`config.mk`:
```
export PLATFORM = ihp-sg13g2
export DESIGN_NAME = uart_rx_framed
export DESIGN_NICKNAME = d
export VERILOG_FILES = /design/src/rtl/uart_pkg.sv /design/src/rtl/uart_rx_sync.sv /design/src/rtl/uart_rx_framed.sv
export SDC_FILE = /design/constraint.sdc
export NUM_CORES = 1
export LEC_CHECK = 0
export ABC_AREA = 0
export BUFFER_PORTS_ARGS = -buffer_cell sg13g2_buf_2
export CORE_MARGIN = 18
export CORE_UTILIZATION = 60
export DETAILED_ROUTE_END_ITERATION = 8
export PLACE_DENSITY = 0.94
export RECOVER_POWER = 25
export SKIP_LAST_GASP = 1
export SLEW_MARGIN = 10
export SYNTH_ARGS = -nofsm -noshare
export SYNTH_HDL_FRONTEND = slang
export SYNTH_SLANG_ARGS = --single-unit
```
`constraint.sdc`:
```
create_clock -name baud_clock -period 2.2 [get_ports baud_clock]
set_clock_uncertainty 0.05 [all_clocks]
set_input_delay 0.11 -clock baud_clock [delete_from_list [all_inputs] [get_ports baud_clock]]
set_output_delay 0.11 -clock baud_clock [all_outputs]
set_load 0.02 [all_outputs]
```
`src/rtl/uart_pkg.sv`:
```
// Shared types and constants for the framed UART receiver.
package uart_pkg;

    typedef enum logic [2:0] {IDLE, START, DATA, PARITY, STOP} uart_rx_state_e;

    localparam int PARITY_NONE = 0;
    localparam int PARITY_EVEN = 1;
    localparam int PARITY_ODD  = 2;

endpackage

```
`src/rtl/uart_rx_sync.sv`:
```
// Two-flop synchronizer for the asynchronous Rx line plus falling-edge detect.
module uart_rx_sync (
    input  logic baud_clock,
    input  logic reset,
    input  logic Rx,
    output logic rx_s,
    output logic rx_fall
);

    logic rx_meta;
    logic rx_prev;

    // Flops reset to the idle (high) line level so reset never fakes a start.
    always_ff @(posedge baud_clock) begin
        if (reset) begin
            rx_meta <= 1'b1;
            rx_s    <= 1'b1;
            rx_prev <= 1'b1;
        end else begin
            rx_meta <= Rx;
            rx_s    <= rx_meta;
            rx_prev <= rx_s;
        end
    end

    assign rx_fall = rx_prev & ~rx_s;

endmodule

```
`src/rtl/uart_rx_framed.sv`:
```
// Oversampling UART receiver with parity/framing/overrun flags and a valid/ready holding register.
// Optional macro UART_RX_MAJORITY_EN: 2-of-3 vote around mid-bit instead of a single sample.
module uart_rx_framed
    import uart_pkg::*;
#(
    parameter int DATA_BITS  = 8,
    parameter int OVERSAMPLE = 16,
    parameter int PARITY     = 0,
    parameter int STOP_BITS  = 1
) (
    input  logic                 baud_clock,
    input  logic                 reset,
    input  logic                 Rx,
    output logic [DATA_BITS-1:0] data_received,
    output logic                 data_rdy,
    input  logic                 data_ack,
    output logic                 parity_err,
    output logic                 framing_err,
    output logic                 overrun_err
);

    localparam int CW = $clog2(OVERSAMPLE);
    localparam int BW = $clog2(DATA_BITS + 1);
`ifdef UART_RX_MAJORITY_EN
    localparam int START_DEC = OVERSAMPLE / 2;
`else
    localparam int START_DEC = OVERSAMPLE / 2 - 1;
`endif
    localparam logic [CW-1:0] START_LAST = CW'(START_DEC);
    localparam logic [CW-1:0] BIT_LAST   = CW'(OVERSAMPLE - 1);
    localparam logic [BW-1:0] DATA_LAST  = BW'(DATA_BITS - 1);
    localparam logic [BW-1:0] STOP_LAST  = BW'(STOP_BITS - 1);

    uart_rx_state_e         state, state_nxt;
    logic [CW-1:0]          cnt;
    logic [BW-1:0]          bit_cnt;
    logic [DATA_BITS-1:0]   shift_reg;
    logic                   par_err_f, frame_err_f, done_q;
    logic                   cnt_clr, shift_en, par_en, stop_en, frame_done;
    logic                   rx_s, rx_fall, bit_val;

    uart_rx_sync u_sync (
        .baud_clock (baud_clock),
        .reset      (reset),
        .Rx         (Rx),
        .rx_s       (rx_s),
        .rx_fall    (rx_fall)
    );

`ifdef UART_RX_MAJORITY_EN
    // Two previous samples; with the current one they form the mid-1/mid/mid+1 vote.
    logic [1:0] hist;
    always_ff @(posedge baud_clock) begin
        if (reset) hist <= 2'b11;
        else       hist <= {hist[0], rx_s};
    end
    assign bit_val = (hist[1] & hist[0]) | (hist[1] & rx_s) | (hist[0] & rx_s);
`else
    assign bit_val = rx_s;
`endif

    always_ff @(posedge baud_clock) begin
        if (reset) state <= IDLE;
        else       state <= state_nxt;
    end

    always_comb begin
        state_nxt  = state;
        cnt_clr    = 1'b0;
        shift_en   = 1'b0;
        par_en     = 1'b0;
        stop_en    = 1'b0;
        frame_done = 1'b0;
        case (state)
            IDLE: if (rx_fall) begin
                state_nxt = START;
                cnt_clr   = 1'b1;
            end
            // A high mid-bit sample means a glitch, not a start bit.
            START: if (cnt == START_LAST) begin
                cnt_clr   = 1'b1;
                state_nxt = bit_val ? IDLE : DATA;
            end
            DATA: if (cnt == BIT_LAST) begin
                shift_en = 1'b1;
                if (bit_cnt == DATA_LAST)
                    state_nxt = (PARITY == PARITY_NONE) ? STOP : uart_pkg::PARITY;
            end
            uart_pkg::PARITY: if (cnt == BIT_LAST) begin
                par_en    = 1'b1;
                state_nxt = STOP;
            end
            STOP: if (cnt == BIT_LAST) begin
                stop_en = 1'b1;
                if (bit_cnt == STOP_LAST) begin
                    frame_done = 1'b1;
                    state_nxt  = IDLE;
                end
            end
            default: state_nxt = IDLE;
        endcase
    end

    // Sample counter free-runs modulo OVERSAMPLE outside IDLE; bit counter serves data and stop bits.
    always_ff @(posedge baud_clock) begin
        if (reset) begin
            cnt         <= '0;
            bit_cnt     <= '0;
            shift_reg   <= '0;
            par_err_f   <= 1'b0;
            frame_err_f <= 1'b0;
            done_q      <= 1'b0;
        end else begin
            done_q <= frame_done;
            if (cnt_clr || state == IDLE) cnt <= '0;
            else if (cnt == BIT_LAST)     cnt <= '0;
            else                          cnt <= cnt + 1'b1;

            if (state == IDLE)
                bit_cnt <= '0;
            else if (shift_en)
                bit_cnt <= (bit_cnt == DATA_LAST) ? '0 : bit_cnt + 1'b1;
            else if (stop_en)
                bit_cnt <= bit_cnt + 1'b1;

            if (state == IDLE && rx_fall) begin
                par_err_f   <= 1'b0;
                frame_err_f <= 1'b0;
            end
            if (shift_en) shift_reg <= {bit_val, shift_reg[DATA_BITS-1:1]};
            if (par_en)   par_err_f <= ((^shift_reg) ^ bit_val) != (PARITY == PARITY_ODD);
            if (stop_en && !bit_val) frame_err_f <= 1'b1;
        end
    end

    // Holding register: accept a finished frame if empty or being drained this cycle, else flag overrun.
    always_ff @(posedge baud_clock) begin
        if (reset) begin
            data_received <= '0;
            data_rdy      <= 1'b0;
            parity_err    <= 1'b0;
            framing_err   <= 1'b0;
            overrun_err   <= 1'b0;
        end else if (done_q) begin
            if (!data_rdy || data_ack) begin
                data_received <= shift_reg;
                data_rdy      <= 1'b1;
                parity_err    <= (PARITY != PARITY_NONE) && par_err_f;
                framing_err   <= frame_err_f;
            end else begin
                overrun_err   <= 1'b1;
            end
        end else if (data_rdy && data_ack) begin
            data_received <= '0;
            data_rdy      <= 1'b0;
            parity_err    <= 1'b0;
            framing_err   <= 1'b0;
        end
    end

endmodule

```
Word level (Yosys, flattened, before mapping)
Cells that the tools add are included.
- bits in registers: 36
- bits of input ports: 4
- output and inout bits: 12
- logic and storage cells: 85
- $add $sub $neg: 2
- equality and inequality tests: 15
- multiplexer cells: 31
- bitwise logic cells: 5
- reductions and logical operators: 18
- operator list (operator ; number):
    $mux W8 ; 3
    $mux W3 ; 7
    $mux W1 ; 15
    $pmux W3 S5 ; 1
    $ne A2 B2 Y1 const B ; 7
    $mux W4 ; 3
    $add A4 B1 Y4 const B ; 2
    $eq A4 B3 Y1 const B ; 2
    $reduce_and A7 Y1 ; 1
    $eq A3 B2 Y1 const B ; 2
    $reduce_bool A2 Y1 ; 3
    $reduce_or A3 Y1 ; 2
    $eq A4 B4 Y1 const B ; 1
    $logic_not A4 Y1 ; 1
    $not A1 Y1 ; 4
    $reduce_and A2 Y1 ; 2
    $eq A3 B1 Y1 const B ; 1
    $eq A3 B3 Y1 const B ; 1
    $logic_and A1 B1 Y1 ; 3
    $logic_not A3 Y1 ; 1
    $logic_not A1 Y1 ; 2
    $logic_or A1 B1 Y1 ; 2
    $mux W2 ; 1
    $ne A2 B1 Y1 const B ; 1
    3 further kinds ; 3

Logic depth before layout (Yosys ltp)
Gate-level depths: netlist (run 1).
- depth after elaboration: 6
- gate-level depth with buffers: 6
- depth with buffers taken out: 4

Cells and area by module
Synthesis (run 1) repeated with hierarchy kept, for this count alone.
- cells, all modules: 177
- area, all modules: 2973.8 µm²
- modules (own cells, without submodules) (module ; instances ; cells an instance ; area each (µm²) ; seq. area each (µm²)):
    uart_rx_framed ; 1 ; 169 ; 2783.3 ; 1567.6
    uart_rx_sync ; 1 ; 8 ; 190.5 ; 147.0

Least setup slack after synthesis (run 1)
Ideal clock, no wire load.
- path type: flip-flop to flip-flop
- start point: register cnt[3]
- end point: register bit_cnt[2]
- library setup time: 0.122 ns
- data arrival time: 0.792 ns
- required time: 2.028 ns
- path slack: 1.236 ns
- stages on the path, launching flop included: 6
- path buffers: 1
- period minus slack after synthesis: 0.964 ns
- path through: dfrbpq_1 -> nand4_1 -> buf_4 -> nor4_1 -> xnor2_1 -> nor2_1
- word-level cells in the longest chain between the ends: 4
- elaborated cells on any way between the ends: 6
- classes of those cells: eq/ne: 1; mux: 4; reduce/logical: 1
- ends and longest elaborated chain (item ; RTL line ; text):
    start, declared ; uart_rx_framed.sv:35 ; logic [CW-1:0] cnt;
    start signal, assigned ; uart_rx_framed.sv:117 ; else cnt <= cnt + 1'b1;
    $eq A4 B4 Y1 * ; uart_rx_framed.sv:84, uart_rx_framed.sv:93 ;
    $mux W1 * ; n/a ;
    $mux W1 ; uart_rx_framed.sv:74 ; case (state)
    $mux W4 or $reduce_bool A2 Y1 (tied branches) ; n/a ;
    end signal, assigned ; uart_rx_framed.sv:122 ; bit_cnt <= (bit_cnt == DATA_LAST) ? '0 : bit_cnt + 1'b1;
    end signal, assigned ; uart_rx_framed.sv:124 ; bit_cnt <= bit_cnt + 1'b1;
    end, declared ; uart_rx_framed.sv:36 ; logic [BW-1:0] bit_cnt;
Mark *: on every way between the ends. The rest lies on a longest branch, timed or not.
A chain may end at the register's enable or synchronous reset.

Worst setup path in the final report (run 1)
- start point: register cnt[3]
- end point: register shift_reg[7]
- word-level cells in the longest chain between the ends: 3
- ends and longest elaborated chain (item ; RTL line ; text):
    $eq A4 B4 Y1 ; uart_rx_framed.sv:84 ; DATA: if (cnt == BIT_LAST) begin
    $mux W1 ; n/a ;
    $mux W1 ; uart_rx_framed.sv:74 ;
    end signal, assigned ; uart_rx_framed.sv:130 ; if (shift_en) shift_reg <= {bit_val, shift_reg[DATA_BITS-1:1]};
    end, declared ; uart_rx_framed.sv:37 ; logic [DATA_BITS-1:0] shift_reg;
Every way passes these cells.

==> impl_metrics.json, run 1 <==
{
  "status": "finished, final reports clean",
  "r2r_cells": 5,
  "max_freq_mhz": 816,
  "ys_seq_area_frac": 0.591,
  "numClockSinks": 35,
  "first_global_vias": 1132,
  "tapCellCount": 0,
  "hold_class": "input port to flip-flop",
  "worst_slew_pin_slew_ps": 233,
  "clk-insertion-delay-late_ps": 240,
  "rsz0062_at_grt": "false",
  "ant_nets": 0,
  "cp-start-kind": "flip-flop",
  "drv_fanout": 0,
  "syn_area_per_cell_um2": 18.0,
  "die_area_um2": 11100,
  "syn_inst": 161,
  "wl_per_cell_um": 17.8,
  "cp_max_fo": 8,
  "drt-initial-drc-count": 91,
  "antenna_found_initial": 0,
  "yosysTopAreaCell": "dfrbpq_1",
  "critPathMaxStageDelay_ps": 240,
  "rows": 18,
  "setup_viol": 0,
  "globalplace.congestion": 0.458,
  "dp_cells": 205,
  "drc": 0,
  "dp_hpwl_um": 3000,
  "wl_um": 3940,
  "root_buffer": "buf_2",
  "die_y_um": 106,
  "power_density_nw_per_um2": 333,
  "r2r_slack_ps": 980,
  "r2r_end": "shift_reg[7]",
  "insertedDiodeCount": 0,
  "core_area_um2": 4700,
  "min_period_ps": 1220,
  "grt-ovfl-total": 0,
  "vdd_drop_max_v": 0.00239,
  "ys_ff_latch": 35,
  "synthDistinctLibCells": 29,
  "layout_common_cells": "dfrbpq_1 (35), tiehi (35), nor2_1 (23), nand2_1 (20), buf_1 (16)",
  "cts_tree": "done",
  "grt_usage": 0.0565,
  "end_kind": "flip-flop",
  "die_w_um": 106,
  "path_delay_family": "simple AND/OR/NAND/NOR gates",
  "arrival_ps": 1290,
  "cp.required_ps": 2270,
  "maxSlewHeadroom": 0.907,
  "setup_tns_ps": 0,
  "drive_gt1_frac": 0.0724,
  "cts_htree_levels": 3,
  "area_growth_pct": 14.6,
  "cp_slowest_cell": "dfrbpq_1",
  "fin_crit_sh": 0.557,
  "final_util": 0.706,
  "cts.clk_slew.worst_paths_ps": 60,
  "synth_area_um2": 2900,
  "ioPinCount": 16,
  "io_buffers": 14,
  "drv_cap": 0,
  "clockBufferDepth": 2,
  "synth.top_cell.area_share": 0.591,
  "drtPass1Iterations": 4,
  "worstPathBufferInverterCount": 1,
  "initial_utilization": 0.617,
  "worstHoldEndpoint": "data_rdy",
  "maxSlewViolCount": 0,
  "hold_violations": 0,
  "viasPerCell": 5.25,
  "grt_pass1_wl_um": 6610,
  "hold_start": "data_ack",
  "numCtsBuffers": 9,
  "grt_max_degree": 9,
  "synthTopCellsByArea": "dfrbpq_1 (59%), nor2_1 (5.8%), nand2_1 (5.0%)",
  "whs_path_depth": 3,
  "crit_start": "cnt[3]",
  "r2r_start": "cnt[3]",
  "fin_nets": 222,
  "cp_cell_sequence": "nand4_1 > buf_1 > nor3_2 > nand2_1 > a21oi_1",
  "ys_warn_count": 1,
  "crit_type": "flip-flop to flip-flop",
  "final_cells": 221,
  "leakagePower_nw": 102,
  "vias": 1160
}
## metrics by stage
stage / hold WS (ps) / power, mW / cell area (µm²) / setup WS, ps
after CTS: 73.2 / 1.11 / 3340 / 986
after floorplan: 165 / 0.888 / 3150 / 1240
after global routing: 87.3 / 1.14 / 3320 / 852
after detailed placement: 223 / 0.890 / 3200 / 1020
final: 85.9 / 1.11 / 3320 / 975
after global placement: 211 / 0.890 / 3200 / 1050
## routing by layer
| layer | GRT usage | wire [µm] | vias up |
|---|---|---|---|
| Metal5 | 0 | 0 | - |
| Metal4 | 0 | 129 | 0 |
| Metal3 | 0.0821 | 1670 | 25 |
| Metal2 | 0.153 | 2140 | 486 |
| Metal1 | - | - | 649 |
## tightest hold or removal path: stages
cell and delay [ps]:
buf_2 50, nand2b_1 90, a21oi_1 80
## cell families after synthesis
logic type / after synthesis / synth area share
AO/OA/AOI/OAI: 29 / 0.0994
XOR/XNOR: 7 / 0.0350
buffers and inverters: 15 / 0.0513
flip-flops: 35 / 0.591
multiplexers: 1 / 0.00626
other: 2 / 0.00501
AND/OR/NAND/NOR: 72 / 0.212
## Yosys cell counts
master,count
dfrbpq_1,35
nor2_1,23
nand2_1,20
a21oi_1,13
a22oi_1,10
nor4_1,6
or2_1,6
buf_1,5
nor3_1,5
xnor2_1,5
buf_4,4
inv_1,4
o21ai_1,4
nand3_1,3
a21o_1,2
nand2b_1,2
xor2_1,2
and2_1,1
and3_1,1
buf_2,1
buf_8,1
mux2_1,1
nand3b_1,1
nand4_1,1
nor3_2,1
or3_2,1
or4_1,1
tiehi,1
tielo,1
## how the worst max path moves through the flow
stage | endpoint | slack [ps] | cells past startpoint
floorplan | bit_cnt[2] | 1240 | 5
global placement | shift_reg[6] | 1050 | 5
detailed placement | shift_reg[7] | 1020 | 5
CTS | shift_reg[7] | 990 | 5
global route | shift_reg[7] | 850 | 5
finish | shift_reg[7] | 980 | 5
## timing repair
action | CTS | global route
gates resized for setup | 0 | 0
endpoints found under the hold margin | 2 | 0
hold buffers | 2 | 0
setup buffers | 0 | 0
## power by group
group	switching, mW	internal (mW)
sequential	0.00220	0.853
clock	0.141	0.0871
combinational	0.0166	0.00700
total	0.160	0.947
## cell type report
type | count | area [µm²]
tie | 36 | 261
timing repair buffer | 23 | 194
clock buffer | 9 | 81.6
clock inverter | 5 | 27.2
fill | 212 | 1380
multi-input combinational | 109 | 1020
sequential | 35 | 1710
inverter | 4 | 21.8
Power figures use the tool's default switching activity.
==> run 2: changes to the inputs <==
- CORE_UTILIZATION: 60 -> 52
- PLACE_DENSITY: 0.94 -> 0.87
- clock period: 2.2 -> 1 ns (I/O delays scaled with it)
==> run 2 against run 1 <==
  * Combinational power is 130% higher
  * Global-route usage down 0.49 points
  * Final cell count up 6.3%
  * Critical path type unchanged
  * Critical endpoint is now shift_reg[5]
==> impl_metrics.json, run 2 (synthesis results as in run 1) <==
{
  "grt_max_degree": 9,
  "grt-ovfl-total": 0,
  "io_buffers": 14,
  "whs_path_depth": 3,
  "hold_class": "input port to flip-flop",
  "drtPass1Iterations": 4,
  "ioPinCount": 16,
  "fin_crit_sh": 0.988,
  "worstHoldEndpoint": "data_rdy",
  "vdd_drop_max_v": 0.00510,
  "r2r_slack_ps": 10,
  "drt-initial-drc-count": 34,
  "cts_tree": "done",
  "hold_start": "data_ack",
  "hold_violations": 0,
  "power_density_nw_per_um2": 742,
  "dp_cells": 216,
  "insertedDiodeCount": 0,
  "clockBufferDepth": 2,
  "numCtsBuffers": 9,
  "cp_max_fo": 8,
  "r2r_end": "shift_reg[5]",
  "final_common_cell": "tiehi",
  "maxSlewViolCount": 0,
  "cp-start-kind": "flip-flop",
  "timing.final.ws_setup_ps": 11.5,
  "cts_htree_levels": 3,
  "initial_utilization": 0.543,
  "rsz0062_at_grt": "true",
  "globalplace.congestion": 0.454,
  "drc": 0,
  "p_switching_uw": 368,
  "combPwrFrac": 0.021,
  "n_fill_cell": 269,
  "cp.required_ps": 1040,
  "min_period_ps": 988,
  "grt_usage": 0.0516,
  "seqPwrFrac": 0.723,
  "wl_um": 4210,
  "r2r_cells": 5,
  "antenna_found_initial": 0,
  "leakagePower_nw": 129,
  "power.total_mw": 2.62,
  "drv_cap": 0,
  "dp_hpwl_um": 3120,
  "maxSlewHeadroom": 0.924,
  "tapCellCount": 0,
  "root_buffer": "buf_4",
  "viasPerCell": 5.20,
  "end_kind": "flip-flop",
  "fin_nets": 236,
  "area_growth_pct": 21.7,
  "ant_nets": 0,
  "pwr-share-clk": 0.256,
  "vias": 1223,
  "wl_per_cell_um": 17.9,
  "swShare": 0.141,
  "worst_slew_pin_slew_ps": 189,
  "max_freq_mhz": 1010,
  "internal-power_mw": 2.25,
  "die_area_um2": 12200,
  "status": "finished, final reports clean",
  "layout_common_cells": "tiehi (35), dfrbpq_1 (32), nor2_1 (23), buf_1 (20), nand2_1 (19)",
  "dp_slack_ps": 10.7,
  "setup_viol": 0,
  "die_w_um": 111,
  "arrival_ps": 1030,
  "clk-insertion-delay-late_ps": 220,
  "crit_type": "flip-flop to flip-flop",
  "r2r_start": "cnt[3]",
  "grt_pass1_wl_um": 6920,
  "drive_gt1_frac": 0.140,
  "setup_tns_ps": 0,
  "rows": 19,
  "core_area_um2": 5340,
  "final_cells": 235,
  "numClockSinks": 35,
  "die_y_um": 111,
  "cts.clk_slew.worst_paths_ps": 40,
  "first_global_vias": 1221,
  "drv_fanout": 0
}
## run 2: timing repair
action,4_1_cts,5_1_grt
endpoints found under the setup margin,1,11
pin swaps,0,3
gates resized for setup,1,6
setup buffers,0,4
hold endpoints to repair,1,0
hold buffers,1,0
## run 2: metrics by stage
stage	cell area, µm²	hold WS [ps]	util
final	3530	32.5	0.660
after floorplan	3150	105	-
after global placement	3300	163	0.618
after global routing	3530	27.8	0.660
after CTS	3490	24.7	0.653
after detailed placement	3300	167	0.618
## run 2: area by class of cell
cell class,count,area (µm²),area share
tie cells,36,261,0.0740
multi-input cells,109,1050,0.297
clock inverters,5,27.2,0.00771
inverters,4,21.8,0.00617
repair buffers,37,321,0.0910
flip-flops and latches,35,1720,0.487
clock buffers,9,131,0.0370
## run 2: routing by layer
layer   GRT usage  part of all wire  routed length, µm
Metal2      0.134              0.58               2440
Metal3     0.0792              0.42               1760
Metal4          0            0.0028                 12
Metal5          0                 0                  0
## run 2: power groups by stage
stage,logic [mW],clock network (mW),registers (mW)
floorplan,0.0409,0,1.91
global placement,0.0477,0,1.91
detailed placement,0.0481,0,1.91
CTS,0.0508,0.691,1.89
global route,0.0622,0.748,1.89
finish,0.0545,0.669,1.89
## run 2: critical path, stage by stage, from the launching register on
cell and delay, ps:
dfrbpq_1 190, nand4_1 110, buf_2 130, or3_2 240, nand2_1 70, a21oi_1 70
## run 2: worst max path at each step
stage	cells after the start	slack, ps	endpoint	start
4_1_cts	5	10	bit_cnt[3]	cnt[3]
6_report	5	10	shift_reg[5]	cnt[3]
5_1_grt	5	-30	shift_reg[5]	cnt[3]
2_1_floorplan	5	40	bit_cnt[2]	cnt[3]
3_3_place_gp	5	70	bit_cnt[3]	cnt[3]
3_5_place_dp	5	10	bit_cnt[2]	cnt[2]
==> run 3: changes to the inputs <==
- CORE_UTILIZATION: 52 -> 53
- CTS_BUF_LIST: unset -> sg13g2_buf_4
- PLACE_DENSITY: 0.87 -> 0.88
==> run 3 against run 2 <==
  * The flow now finishes with violations (negative setup slack)
  * Sequential share of layout area shrank 0.45 points
  * Via count grew 0.57%
  * Critical path depth is the same
  * Clock power is essentially flat
  * Global-route usage grew 0.23 points
  * Sequential power is essentially flat
  * Worst setup slack lost 26 ps
  * Final cell count is the same
  * Die area shrank 1.3%
  * Register-to-register slack lost 30 ps
  * Design area grew 0.93%
  * Largest cell class unchanged
==> impl_metrics.json, run 3 (synthesis results as in run 1) <==
{
  "arrival_ps": 1070,
  "wl_um": 4490,
  "cts_htree_levels": 3,
  "die_area_um2": 12100,
  "ioPinCount": 16,
  "core_area_um2": 5270,
  "grt_usage": 0.0539,
  "violations": "negative setup slack",
  "worst_slew_pin_slew_ps": 231,
  "end_kind": "flip-flop",
  "dpl-instance-area_um2": 3300,
  "r2r_cells": 5,
  "cts_tree": "done",
  "r2r_start": "bit_cnt[0]",
  "status": "finished, violations left",
  "tapCellCount": 0,
  "multi_input_area_um2": 1070,
  "viasPerCell": 5.23,
  "first_global_vias": 1206,
  "clockBufferDepth": 2,
  "timing.final.ws_setup_ps": -14.5,
  "dp_hpwl_um": 3230,
  "grt-ovfl-total": 0,
  "numCtsBuffers": 9,
  "fin_nets": 236,
  "drv_fanout": 0,
  "leakagePower_nw": 125,
  "cp.required_ps": 1060,
  "drive_gt1_frac": 0.145,
  "initial_utilization": 0.550,
  "setup_viol": 2,
  "vias": 1230,
  "r2r_slack_ps": -10,
  "area_growth_pct": 22.8,
  "fin_crit_sh": 1.01,
  "worstHoldEndpoint": "data_rdy",
  "maxSlewViolCount": 0,
  "drv_cap": 0,
  "rows": 19,
  "vdd_drop_max_v": 0.00969,
  "n_fill_cell": 255,
  "maxSlewHeadroom": 0.908,
  "root_buffer": "buf_4",
  "layout_common_cells": "tiehi (35), dfrbpq_1 (32), nor2_1 (23), buf_1 (21), nand2_1 (19)",
  "drt-initial-drc-count": 64,
  "hold_violations": 0,
  "critPathMaxStageDelay_ps": 230,
  "cts.clk_slew.worst_paths_ps": 40,
  "grt_max_degree": 9,
  "wl_per_cell_um": 19.1,
  "insertedDiodeCount": 0,
  "r2r_end": "bit_cnt[3]",
  "min_period_ps": 1010,
  "crit_type": "flip-flop to flip-flop",
  "worst_hold_slack_ps": 36.8,
  "drtPass1Iterations": 4,
  "worstPathBufferInverterCount": 1,
  "die_w_um": 110,
  "rsz0062_at_grt": "true",
  "drc": 0,
  "numClockSinks": 35,
  "cp-start-kind": "flip-flop",
  "max_freq_mhz": 986,
  "antenna_found_initial": 0,
  "die_y_um": 110,
  "cp_slowest_cell": "dfrbpq_1",
  "hold_start": "data_ack",
  "power_density_nw_per_um2": 737,
  "whs_path_depth": 3,
  "cp_cell_sequence": "nand3_1 > buf_1 > nor4_2 > nor2_1 > mux2_1",
  "path_delay_family": "simple AND/OR/NAND/NOR gates",
  "final_common_cell": "tiehi",
  "hold_class": "input port to flip-flop",
  "globalplace.congestion": 0.478,
  "ant_nets": 0,
  "clk-insertion-delay-late_ps": 230,
  "grt_pass1_wl_um": 7000,
  "design_area_um2": 3560,
  "seq_area_um2": 1720,
  "io_buffers": 14,
  "cp_max_fo": 5
}
-- run 3: cell count changes in the layout (fill, tap and decap cells not counted), sizes merged --
cell and delta:
dlygate4sd3 +1, buf -1
-- run 3: report_power, final --
part,internal [mW],switching [mW]
registers,1.89,0.00500
logic,0.0184,0.0397
clock network,0.344,0.328
-- run 3: worst max path at each step --
stage               start            to  slack [ps]  depth (start not counted)
2_1_floorplan      cnt[3]    bit_cnt[2]          40                          5
3_3_place_gp       cnt[2]    bit_cnt[2]          50                          5
3_5_place_dp       cnt[3]    bit_cnt[1]           6                          5
4_1_cts            cnt[3]  shift_reg[0]        -0.4                          5
5_1_grt        bit_cnt[0]    bit_cnt[3]         -70                          5
6_report       bit_cnt[0]    bit_cnt[3]         -10                          5
-- run 3: area by class of cell --
cell class                      instances  share of cell area
Sequential cell                        35               0.483
Multi-Input combinational cell        109               0.302
Timing Repair Buffer                   37              0.0917
Tie cell                               36              0.0734
Clock buffer                            9              0.0367
Clock inverter                          5             0.00764
Inverter                                4             0.00611
-- run 3: what timing repair did --
item | in CTS | in global routing
resized for setup | 1 | 11
pin swaps | 0 | 6
hold buffers | 2 | 0
setup buffers | 1 | 2
setup endpoints to repair | 3 | 15
endpoints found under the hold margin | 2 | 0
-- run 3: metrics by stage --
step / util / setup slack (ps) / power, mW / setup TNS [ps] / instances
floorplan: - / 36.1 / 1.95 / 0 / 195
global placement: 0.625 / 51.7 / 1.96 / 0 / 216
detailed placement: 0.625 / 6.32 / 1.96 / 0 / 216
CTS: 0.665 / -0.377 / 2.64 / -0.377 / 233
global route: 0.675 / -72.4 / 2.71 / -620 / 235
finish: 0.675 / -14.5 / 2.62 / -15.7 / 235
-- run 3: tightest hold or removal path, cell delays in order --
cell,delay [ps]
buf_2,50
nand2b_1,90
a21oi_1,80
-- run 3: metal layers --
layer | GRT usage | share of wire | wire, µm | vias up
Metal3 | 0.0707 | 0.38 | 1720 | 20
Metal5 | 0 | 0 | 0 | -
Metal2 | 0.157 | 0.60 | 2700 | 529
Metal4 | 0 | 0.016 | 73 | 0
Metal1 | - | - | - | 681
